File: src/rtl/fetch_stage.sv
// Instruction fetch stage: owns the PC, addresses instr_mem, and buffers fetched
// {pc, instr} pairs in a small circular queue that feeds decode over valid/ready.
module fetch_stage #(
    parameter logic [15:0] RESET_PC = 16'h0000,
    parameter int          DEPTH    = 2
) (
    input  logic        clk,
    input  logic        rst_n,
    output logic [15:0] imem_addr,
    input  logic [15:0] imem_instr,
    input  logic        halt,
    input  logic        redirect_valid,
    input  logic [15:0] redirect_pc,
    output logic        out_valid,
    input  logic        out_ready,
    output logic [15:0] out_instr,
    output logic [15:0] out_pc,
    output logic        empty
);

    localparam int             PW       = (DEPTH > 1) ? $clog2(DEPTH) : 1;
    localparam logic [15:0]    PC_INIT  = RESET_PC & 16'hFFFE;
    localparam logic [PW:0]    CNT_FULL = (PW + 1)'(DEPTH);
    localparam logic [PW:0]    CNT_ONE  = (PW + 1)'(1);
    localparam logic [PW-1:0]  PTR_ONE  = PW'(1);

    logic [15:0]   r_pc;
    logic [15:0]   r_q_pc    [DEPTH];
    logic [15:0]   r_q_instr [DEPTH];
    logic [PW-1:0] r_wptr;
    logic [PW-1:0] r_rptr;
    logic [PW:0]   r_count;

    logic w_pop;
    logic w_push;
    logic w_space;

    // Head is hidden during a redirect so decode can never consume a stale entry.
    assign out_valid = (r_count != '0) & ~redirect_valid;
    assign w_pop     = out_valid & out_ready;
    assign w_space   = (r_count < CNT_FULL) | w_pop;
    assign w_push    = ~halt & ~redirect_valid & w_space;

    assign imem_addr = r_pc;
    assign empty     = (r_count == '0);
    assign out_instr = r_q_instr[r_rptr];
    assign out_pc    = r_q_pc[r_rptr];

    always_ff @(posedge clk or negedge rst_n) begin
        if (!rst_n) begin
            r_pc    <= PC_INIT;
            r_wptr  <= '0;
            r_rptr  <= '0;
            r_count <= '0;
        end else if (redirect_valid) begin
            r_pc    <= {redirect_pc[15:1], 1'b0};
            r_wptr  <= '0;
            r_rptr  <= '0;
            r_count <= '0;
        end else begin
            if (w_push) begin
                r_pc   <= r_pc + 16'd2;
                r_wptr <= r_wptr + PTR_ONE;
            end
            if (w_pop) begin
                r_rptr <= r_rptr + PTR_ONE;
            end
            case ({w_push, w_pop})
                2'b10:   r_count <= r_count + CNT_ONE;
                2'b01:   r_count <= r_count - CNT_ONE;
                default: r_count <= r_count;
            endcase
        end
    end

    // Storage is cleared on reset so the head reads as zero until the first fetch lands.
    always_ff @(posedge clk or negedge rst_n) begin
        if (!rst_n) begin
            for (int i = 0; i < DEPTH; i++) begin
                r_q_pc[i]    <= 16'h0000;
                r_q_instr[i] <= 16'h0000;
            end
        end else if (w_push) begin
            r_q_pc[r_wptr]    <= r_pc;
            r_q_instr[r_wptr] <= imem_instr;
        end
    end

endmodule
File: config.mk
export PLATFORM = asap7
export DESIGN_NAME = fetch_stage
export DESIGN_NICKNAME = d
export VERILOG_FILES = /design/src/rtl/fetch_stage.sv
export SDC_FILE = /design/constraint.sdc
export NUM_CORES = 1
export LEC_CHECK = 0
export ABC_AREA = 0
export BUFFER_PORTS_ARGS = -buffer_cell BUFx2_ASAP7_75t_R
export CORE_MARGIN = 1
export CORE_UTILIZATION = 50
export CORNER = BC
export DETAILED_ROUTE_END_ITERATION = 8
export PLACE_DENSITY = 0.74
export SYNTH_ARGS = -nofsm -noshare
export SYNTH_HDL_FRONTEND = slang
export SYNTH_SLANG_ARGS = --single-unit
File: constraint.sdc
# times in ps, capacitances in fF
create_clock -name clk -period 240 [get_ports clk]
set_input_delay 36 -clock clk [delete_from_list [all_inputs] [get_ports clk]]
set_output_delay 36 -clock clk [all_outputs]
set_load 10 [all_outputs]
### Yosys cells after proc, flatten, opt, wreduce, memory -nomap -nowiden

Cells that the tools add are included.

* reduce and logical (&&, ||, !) cells: 6
* multiplexer cells: 18
* equal/unequal tests: 2
* add/sub/neg operators: 5
* magnitude comparators: 4
* bitwise gates (word level): 9

Operators by type and width (count)
* $mux 16: 9
* $bwmux 32: 2
* $add 16x2->16 const B: 1
* $demux 16 s1: 1
* $reduce_bool 2->1: 3
* $and 1x1->1: 4
* $ge 2x2->1 const B: 2
* $mux 1: 4
* $not 1->2: 2
* $pmux 2 s2: 1
* $reduce_bool 3->1: 1
* $add 1x1->1 const B: 2
* $add 2x1->2 const B: 1
* $eq 2x1->1 const B: 1
* $eq 2x2->1 const B: 1
* $logic_not 2->1: 1
* $lt 2x1->1 const B: 1
* $lt 2x2->1 const B: 1
* $mux 2: 1
* $not 1->1: 2
* $sub 2x1->2 const B: 1
* $logic_and 1x1->1: 1
* $or 1x1->1: 1

* input bits: 37
* output and inout bits: 50
* register bits: 84
* logic and storage cells: 52

### Depth between registers and ports, before layout

Gate-level depths: netlist of run 1.

* word-level depth: 8
* depth in mapped cells: 7
* depth with buffers taken out: 4

### Worst setup path before layout of run 1

OpenSTA, ideal clock, no wires.

* path kind: register to register
* start: reg r_count[1]
* end: reg r_q_pc[23] (netlist bit)
* path slack: 55.7 ps
* data arrival time: 169.5 ps
* buffers on the path: 2
* stages on the path, launching flop included: 7
* period minus slack after synthesis: 184.3 ps
* data required time: 225.2 ps
* library setup time: 14.8 ps
* cells stage by stage: DFFASRHQNx1 -> NOR2x1 -> OR3x1 -> BUFx3 -> BUFx6f -> NAND2x1 -> OA21x2

* cells in the longest elaborated chain, start to end: 5
* elaborated cells on any way between the ends: 6
* those cells by class: 1 x order compare; 4 x bitwise; 1 x reduce/logical

Ends and longest elaborated chain
* start, declared: line 32 `logic [PW:0] r_count;`
* start signal, assigned: line 69 `2'b10: r_count <= r_count + CNT_ONE;`
* start signal, assigned: line 70 `2'b01: r_count <= r_count - CNT_ONE;`
* start signal, assigned: line 71 `default: r_count <= r_count;`
* $reduce_bool 2->1: line 39 `assign out_valid = (r_count != '0) & ~redirect_valid;`
* $and 1x1->1: line 39
* $and 1x1->1: line 40 `assign w_pop = out_valid & out_ready;`
* $or 1x1->1 *: line 41 `assign w_space = (r_count < CNT_FULL) | w_pop;`
* $and 1x1->1 *: line 42 `assign w_push = ~halt & ~redirect_valid & w_space;`
* end signal, assigned by index: line 84 `r_q_pc[r_wptr] <= r_pc;`
* end, declared: line 28 `logic [15:0] r_q_pc [DEPTH];`

Mark *: on every way between the ends. The rest lies on a longest branch, timed or not.
A chain may end at the register's enable or synchronous reset.

### Worst setup path in the final report of run 1

* start: reg r_rptr
* end: out out_pc[6]

* cells in the longest elaborated chain, start to end: 4

Ends and longest elaborated chain
* start, declared: line 31 `logic [PW-1:0] r_rptr;`
* start signal, assigned: line 66 `r_rptr <= r_rptr + PTR_ONE;`
* $not 1->2 (not written as such): line 47 `assign out_pc = r_q_pc[r_rptr];`
* $mux 16 (not written as such) (3 in series): line 47
* end, declared: line 17 `output logic [15:0] out_pc,`

No other way between the ends. The select of a mux whose other input is x is not followed.

==> flow_summary.json, run 1 <==
{
  "cap_violations": 0,
  "status": "complete, but fails checks",
  "timing.fmax_ghz": 3.68,
  "synth_seq_cells": 81,
  "place_area_um2": 73.7,
  "finalCritPeriodShare_pct": 113,
  "path_class": "register to output pin",
  "cts_tree": "done",
  "start_kind": "register",
  "fin_skew_ps": 2.33,
  "worstPathArrival_ps": 235,
  "synthArstFlopShare_pct": 100,
  "path_clk_slew_ps": 17,
  "wl_per_cell_um": 1.80,
  "cp-end-kind": "output pin",
  "synth_area_leaders": "DFFASRHQNx1, OA21x2, NAND2x1",
  "worstMarginPinSlew_ps": 130,
  "fin_cells": 698,
  "track_usage_pct": 9.06,
  "std_cell_rows": 41,
  "power_density_mw_per_mm2": 23000,
  "grt_pass1_vias": 4280,
  "post-route-util_pct": 62.5,
  "core_region_area_um2": 123,
  "period_needed_ps": 271,
  "die_area_um2": 174,
  "total_power_mw": 1.77,
  "die_x_um": 13.2,
  "pin_count": 87,
  "path_cells": "BUFx24 -> NAND2x1 -> OA21x2 -> BUFx2",
  "seq_area_frac_synth_pct": 48.9,
  "drc": 0,
  "num-nets-final": 649,
  "grt_overflow": 0,
  "cp_max_fo": 64,
  "internal_power_mw": 1.11,
  "chipHeight_um": 13.2,
  "cp_top_family": "buffers and inverters",
  "switching_power_uw": 667,
  "violations": "negative setup slack",
  "relSlewSlack_pct": 59.3,
  "drive_above_1_share_pct": 44.5,
  "seqPwrFrac_pct": 38.6,
  "fin_tns_setup_ps": -513,
  "drt-total-wl_um": 1250,
  "pwr-share-clk_pct": 20.2,
  "report.final.setup_viol": 27,
  "hp-class": "input pin to register",
  "cts_sinks": 81,
  "avgSynthCellArea_um2": 0.141,
  "syn_to_final_growth_pct": 22.6,
  "port_buffers": 83,
  "swShare_pct": 37.6,
  "first_iter_violations": 79,
  "leakagePower_nw": 39.8,
  "cp_slowest_cell": "DFFASRHQNx1",
  "synth_top_cell_by_area": "DFFASRHQNx1",
  "synth_cells": 444,
  "setup_slack_ps": -31.4,
  "synth-warning-count": 1,
  "vias": 4500,
  "ir_worst_vdd_mv": 10.6,
  "syn-cell-area_um2": 62.8,
  "post-route-cell-area_um2": 77.0,
  "combPwrFrac_pct": 41.2,
  "clockBufferDepth": 2,
  "viasPerCell": 6.45,
  "cp_num_buf_inv": 2,
  "dp_cells": 671,
  "dr.pass1.iters": 4,
  "synth_ff_type": "DFFASRHQNx1",
  "slowest_delay_ps": 49,
  "worst_hold_slack_ps": 2.87,
  "cts_setup_buffers": 0,
  "h-tree-depth": 3,
  "required_ps": 204,
  "grt_pass1_wl_um": 2050,
  "routabilityCongestion": 0.534,
  "drv_slew": 0,
  "ys_types": 33,
  "yosysTopAreaCellShare_pct": 48.9,
  "start_util_pct": 51.0,
  "cts_inserted_buffers": 9,
  "hpwl_um": 879,
  "rsz0062_at_grt": "yes",
  "n_antenna_cell": 0,
  "root_buffer": "BUFx4",
  "pre_cts_ws_ps": 32.8,
  "final_hold_viol_count": 0,
  "fillers": 685,
  "postRouteAntennaNets": 0,
  "grt_max_degree": 65,
  "r2r_slack_ps": 35,
  "clkLatencyLatePin_ps": 47
}
cell usage after synthesis (2+ instances only):
cell type     n
DFFASRHQNx1  81
BUFx3         6
AO32x1        4
OA21x2       98
BUFx6f        5
OR2x2        37
AND3x1        4
NOR3x1        2
AO22x1        3
OAI21x1       2
OR5x1         3
NAND2x1      66
OR4x1         4
OA211x2       3
AND2x2        4
AND4x1        4
AO221x1       3
OR3x1        12
BUFx2        19
AO21x1       15
INVx1        53
NOR2x1        5
state kept, by name, indices dropped and copies added (netlist names):
| name | count |
|---|---|
| r_count | 2 |
| r_q_pc | 30 |
| r_wptr | 1 |
| r_rptr | 1 |
| imem_addr | 15 |
| r_q_instr | 32 |
placed cells by master (no fill, tap or decap), drive strengths merged, types with 5 or more instances in the layout:
cell type    n
DFFASRHQN   81
NAND2       66
INV         55
NOR2         6
OR3         13
TIEHI       81
OR4          5
AO21        16
OA21        98
BUF        120
OR2         37
cell type report:
| class | instances | area, µm² | share of cell area [%] |
|---|---|---|---|
| flip-flops and latches | 81 | 30.7 | 39.9 |
| clock buffers | 14 | 1.81 | 2.35 |
| clock inverters | 1 | 0.0729 | 0.0947 |
| tie cells | 83 | 3.63 | 4.72 |
| multi-input cells | 277 | 27.1 | 35.3 |
| repair buffers | 106 | 8.84 | 11.5 |
| inverters | 54 | 2.38 | 3.09 |
| well taps | 82 | 2.39 | 3.11 |
cell families after synthesis:
logic type / share of synthesized area [%]
buf+inv: 7.99
simple gates: 20.8
xor+xnor: 0.256
compound gates: 21.9
other cells: 0.139
flops: 48.9
layer usage:
metal / vias up / wire (µm) / GRT usage, %
M2: 2453 / 456 / 20.5
M3: 293 / 620 / 17.7
M5: 0 / 47 / 3.73
M4: 51 / 130 / 2.92
M1: 1703 / - / -
M6: 0 / 0 / 0
M7: - / 0 / 0
repair_timing:
action	in CTS	in global routing
endpoints found under the setup margin	0	24
gates resized for setup	0	28
hold buffers	2	10
hold endpoints to repair	20	10
worst paths after layout:
kind | start | endpoint | cells past startpoint
hold reg to reg | r_q_pc[27] | r_q_pc[27] | 2
min in group asynchronous | rst_n | r_q_pc[5] | 2
hold / removal | imem_instr[9] | r_q_instr[25] | 2
setup reg to reg | imem_addr[2] | imem_addr[15] | 4
max in group asynchronous | rst_n | r_q_pc[28] | 3
setup / recovery | r_rptr | out_pc[6] | 4
power by group through the flow:
| stage | combinational [mW] | sequential, mW | clock (mW) |
|---|---|---|---|
| floorplan | 0.591 | 0.686 | 0 |
| global placement | 0.701 | 0.695 | 0 |
| detailed placement | 0.706 | 0.697 | 0 |
| CTS | 0.711 | 0.685 | 0.362 |
| global route | 0.756 | 0.692 | 0.378 |
| finish | 0.730 | 0.686 | 0.358 |
(Power assumes the default switching activity.)
==> inputs of run 2 (changes only) <==
- PLACE_DENSITY: 0.74 -> 0.7
==> flow_summary.json, run 2 (synthesis gave the netlist of run 1 again) <==
{
  "status": "finished, final reports clean",
  "cap_violations": 0,
  "routabilityCongestion": 0.541,
  "hp-class": "input pin to register",
  "grt_pass1_wl_um": 2020,
  "n_antenna_cell": 0,
  "rr_endpoint": "r_q_instr[22]",
  "path_clk_slew_ps": 18,
  "chipHeight_um": 13.2,
  "post-route-util_pct": 62.4,
  "grt_overflow": 0,
  "worst_r2r_startpoint": "r_count[1]",
  "core_region_area_um2": 123,
  "clkLatencyLatePin_ps": 47,
  "port_buffers": 83,
  "mostFrequentLayoutCells": "OA21x2, DFFASRHQNx1, TIEHIx1, BUFx2, NAND2x1",
  "total_power_mw": 1.81,
  "leakagePower_nw": 40.4,
  "h-tree-depth": 3,
  "track_usage_pct": 8.84,
  "timing.fmax_ghz": 4.29,
  "whs_endpoint": "r_q_instr[30]",
  "worstMarginPinSlew_ps": 134,
  "grt_max_degree": 65,
  "die_area_um2": 174,
  "top_register": "r_q_instr",
  "dr.pass1.iters": 2,
  "crit_start": "r_rptr",
  "cp_max_fo": 16,
  "period_needed_ps": 233,
  "fillers": 719,
  "relSlewSlack_pct": 58.0,
  "start_kind": "register",
  "hp-start": "imem_instr[14]",
  "r2r_slack_ps": 28,
  "dr_wl_m4_um": 139,
  "syn_to_final_growth_pct": 22.4,
  "clockBufferDepth": 2,
  "wl_per_cell_um": 1.88,
  "viasPerCell": 6.70,
  "r2r_cells": 5,
  "path_class": "register to output pin",
  "drc": 0,
  "first_iter_violations": 124,
  "hpwl_um": 830,
  "std_cell_rows": 41,
  "setup_slack_ps": 6.75,
  "report.final.setup_viol": 0,
  "largest_reg_flops": 32,
  "num-nets-final": 642,
  "finalCritPeriodShare_pct": 97.2,
  "cts_sinks": 81,
  "whs_path_depth": 2,
  "vias": 4631,
  "worst_hold_slack_ps": 2.77,
  "grt_pass1_vias": 4210,
  "fin_skew_ps": 3.18,
  "cts_inserted_buffers": 9,
  "postRouteAntennaNets": 0,
  "route.m3.wl_um": 645,
  "worstPathArrival_ps": 197,
  "pin_count": 87,
  "drive_above_1_share_pct": 43.5,
  "ir_worst_vdd_mv": 11.3,
  "drv_slew": 0,
  "start_util_pct": 51.0,
  "fin_tns_setup_ps": 0,
  "root_buffer": "BUFx4",
  "pre_cts_ws_ps": 36.4,
  "mostFrequentLayoutCell": "OA21x2",
  "required_ps": 204,
  "die_x_um": 13.2,
  "drt-m2-wl_um": 470,
  "cts_tree": "done",
  "drt-total-wl_um": 1300,
  "final_hold_viol_count": 0,
  "cp-end-kind": "output pin",
  "power_density_mw_per_mm2": 23500
}
==> run 2: cell count changes in the layout (fill, tap and decap cells not counted), sizes merged <==
cell / before / now
INV: 55 / 54
BUF: 120 / 114
==> run 2: area by class of cell <==
type	count	area, µm²	area share (%)
flip-flops and latches	81	30.7	40.0
multi-input cells	277	27.0	35.2
repair buffers	99	8.60	11.2
tie cells	83	3.63	4.73
well taps	82	2.39	3.11
inverters	54	2.38	3.09
clock buffers	15	2.10	2.73
==> run 2: worst max-delay path by stage <==
stage,to,cells after the start
after floorplan,r_q_pc[23],6
after global placement,r_q_pc[19],6
after detailed placement,r_q_pc[18],6
after CTS,out_instr[15],4
after global routing,out_pc[2],5
final,out_pc[15],5
==> run 2: power by group <==
part / internal, mW / switching, mW
clock: 0.225 / 0.169
sequential: 0.613 / 0.0714
combinational: 0.302 / 0.427
==> run 2: metrics by stage <==
step	area (µm²)	instances
2_1_floorplan	66.3	525
3_3_place_gp	73.2	667
3_5_place_dp	73.2	667
4_1_cts	75.4	683
5_1_grt	76.8	691
6_report	76.8	691
==> run 2: critical path: stages (launching register included) <==
cell	delay, ps
DFFASRHQNx1	45
BUFx3	19
BUFx24	20
NAND2x1	14
OA21x2	17
BUFx2	26
==> run 2: routing by layer <==
metal	vias to the layer above	share of wire, %	global-route usage, %
M1	1689	-	-
M2	2561	36	20.2
M3	329	50	17.3
M4	52	11	2.94
M5	0	3.3	3.14
M6	0	0	0
M7	-	0	0
==> run 2: timing repair <==
action | CTS | global route
setup buffers | 0 | 3
setup endpoints to repair | 0 | 29
endpoints found under the hold margin | 10 | 3
gates resized for setup | 0 | 19
hold buffers | 1 | 3
==> inputs of run 3 (changes only) <==
- CORE_ASPECT_RATIO: unset -> 2
- CTS_CLUSTER_SIZE: unset -> 30
- clock period: 240 -> 300 ps (I/O delays scaled with it)
==> flow_summary.json, run 3 (synthesis gave the netlist of run 1 again) <==
{
  "status": "finished, final reports clean",
  "path_clk_slew_ps": 19,
  "cts_tree": "done",
  "start_util_pct": 50.8,
  "fin_skew_ps": 3.21,
  "postRouteAntennaNets": 0,
  "route.m3.wl_um": 677,
  "chipHeight_um": 17.8,
  "cp_slowest_cell": "DFFASRHQNx1",
  "final_hold_viol_count": 0,
  "grt_max_degree": 82,
  "required_ps": 255,
  "track_usage_pct": 8.86,
  "path_class": "register to output pin",
  "vias": 4454,
  "report.final.setup_viol": 0,
  "cts_resized": 0,
  "cts_sinks": 81,
  "num-nets-final": 632,
  "n_antenna_cell": 0,
  "pre_cts_ws_ps": 66.6,
  "grt_pass1_vias": 4475,
  "largest_reg_flops": 32,
  "dr.pass1.iters": 4,
  "worstMarginPinSlew_ps": 172,
  "slowest_delay_ps": 57,
  "switching_power_uw": 528,
  "fin_tns_setup_ps": 0,
  "cts_inserted_buffers": 9,
  "die_x_um": 9.92,
  "cap_violations": 0,
  "post-route-util_pct": 61.3,
  "pin_count": 87,
  "cts_setup_buffers": 0,
  "setup_slack_ps": 32.1,
  "finalCritPeriodShare_pct": 89.3,
  "timing.fmax_ghz": 3.73,
  "worstPathArrival_ps": 223,
  "h-tree-depth": 3,
  "rsz0062_at_grt": "no",
  "grt_overflow": 0,
  "ir_worst_vdd_mv": 3.91,
  "routabilityCongestion": 0.525,
  "first_iter_violations": 89,
  "hp-class": "input pin to asynchronous set/reset pin",
  "mostFrequentLayoutCell": "OA21x2",
  "drt-m2-wl_um": 406,
  "total_power_mw": 1.39,
  "viasPerCell": 6.22,
  "swShare_pct": 38.1,
  "drt-total-wl_um": 1240,
  "hpwl_um": 870,
  "drc": 0,
  "die_area_um2": 177,
  "std_cell_rows": 58,
  "cp_top_family": "flip-flops",
  "grt_pass1_wl_um": 2050,
  "seqPwrFrac_pct": 39.5,
  "drv_slew": 0,
  "cp-end-kind": "output pin",
  "worst_hold_slack_ps": 9.54,
  "combPwrFrac_pct": 40.4,
  "root_buffer": "BUFx4",
  "clkLatencyLatePin_ps": 47,
  "cts_hold_buf": 0,
  "wl_per_cell_um": 1.73,
  "top_register": "r_q_instr",
  "drive_above_1_share_pct": 42.5,
  "dr_wl_m4_um": 104,
  "internal_power_uw": 859,
  "cp_max_fo": 48,
  "pwr-share-clk_pct": 20.0,
  "fillers": 715,
  "port_buffers": 83,
  "clockBufferDepth": 2,
  "relSlewSlack_pct": 46.4,
  "path_cells": "BUFx6f -> NAND2x1 -> OA21x2 -> BUFx2",
  "mostFrequentLayoutCells": "OA21x2, BUFx2, DFFASRHQNx1, TIEHIx1, NAND2x1",
  "power_density_mw_per_mm2": 18300,
  "core_region_area_um2": 123,
  "leakagePower_nw": 37.0,
  "cp_num_buf_inv": 2,
  "syn_to_final_growth_pct": 20.6,
  "start_kind": "register",
  "period_needed_ps": 268
}
-- run 3: area by class of cell --
type                            count  area, µm²  area share (%)
Multi-Input combinational cell    277       27.0            35.6
Timing Repair Buffer               89       6.75            8.92
Inverter                           54       2.38            3.14
Sequential cell                    81       30.7            40.6
Clock inverter                      1     0.0729          0.0964
Clock buffer                       15       1.78            2.35
Tap cell                          116       3.38            4.47
Tie cell                           83       3.63            4.80
-- run 3: through the flow --
step	cell area [µm²]	instances
3_3_place_gp	73.8	700
2_1_floorplan	66.3	525
4_1_cts	75.7	716
3_5_place_dp	73.8	700
5_1_grt	75.7	716
6_report	75.7	716
-- run 3: power groups by stage --
stage	clock, mW	sequential (mW)	combinational [mW]
after global routing	0.293	0.553	0.581
after global placement	0	0.556	0.556
after detailed placement	0	0.558	0.560
after floorplan	0	0.549	0.473
after CTS	0.283	0.548	0.563
final	0.278	0.548	0.560
-- run 3: layer usage --
layer,vias up,share of wire (%),global-route usage [%]
M3,267,55,20.1
M1,1670,-,-
M6,0,0,0
M7,-,0,0
M4,60,8.4,2.30
M5,0,4.0,3.27
M2,2457,33,17.3
-- run 3: final timing paths --
path	from	endpoint	slack [ps]	cells after the start
max	r_rptr	out_pc[2]	32	4
min in group clk	imem_instr[9]	r_q_instr[25]	11	2
max in group asynchronous	rst_n	r_q_pc[7]	233	2
min reg2reg	r_q_instr[30]	r_q_instr[30]	49	2
min	rst_n	r_q_instr[9]	10	2
max reg2reg	r_count[1]	r_q_instr[2]	67	4
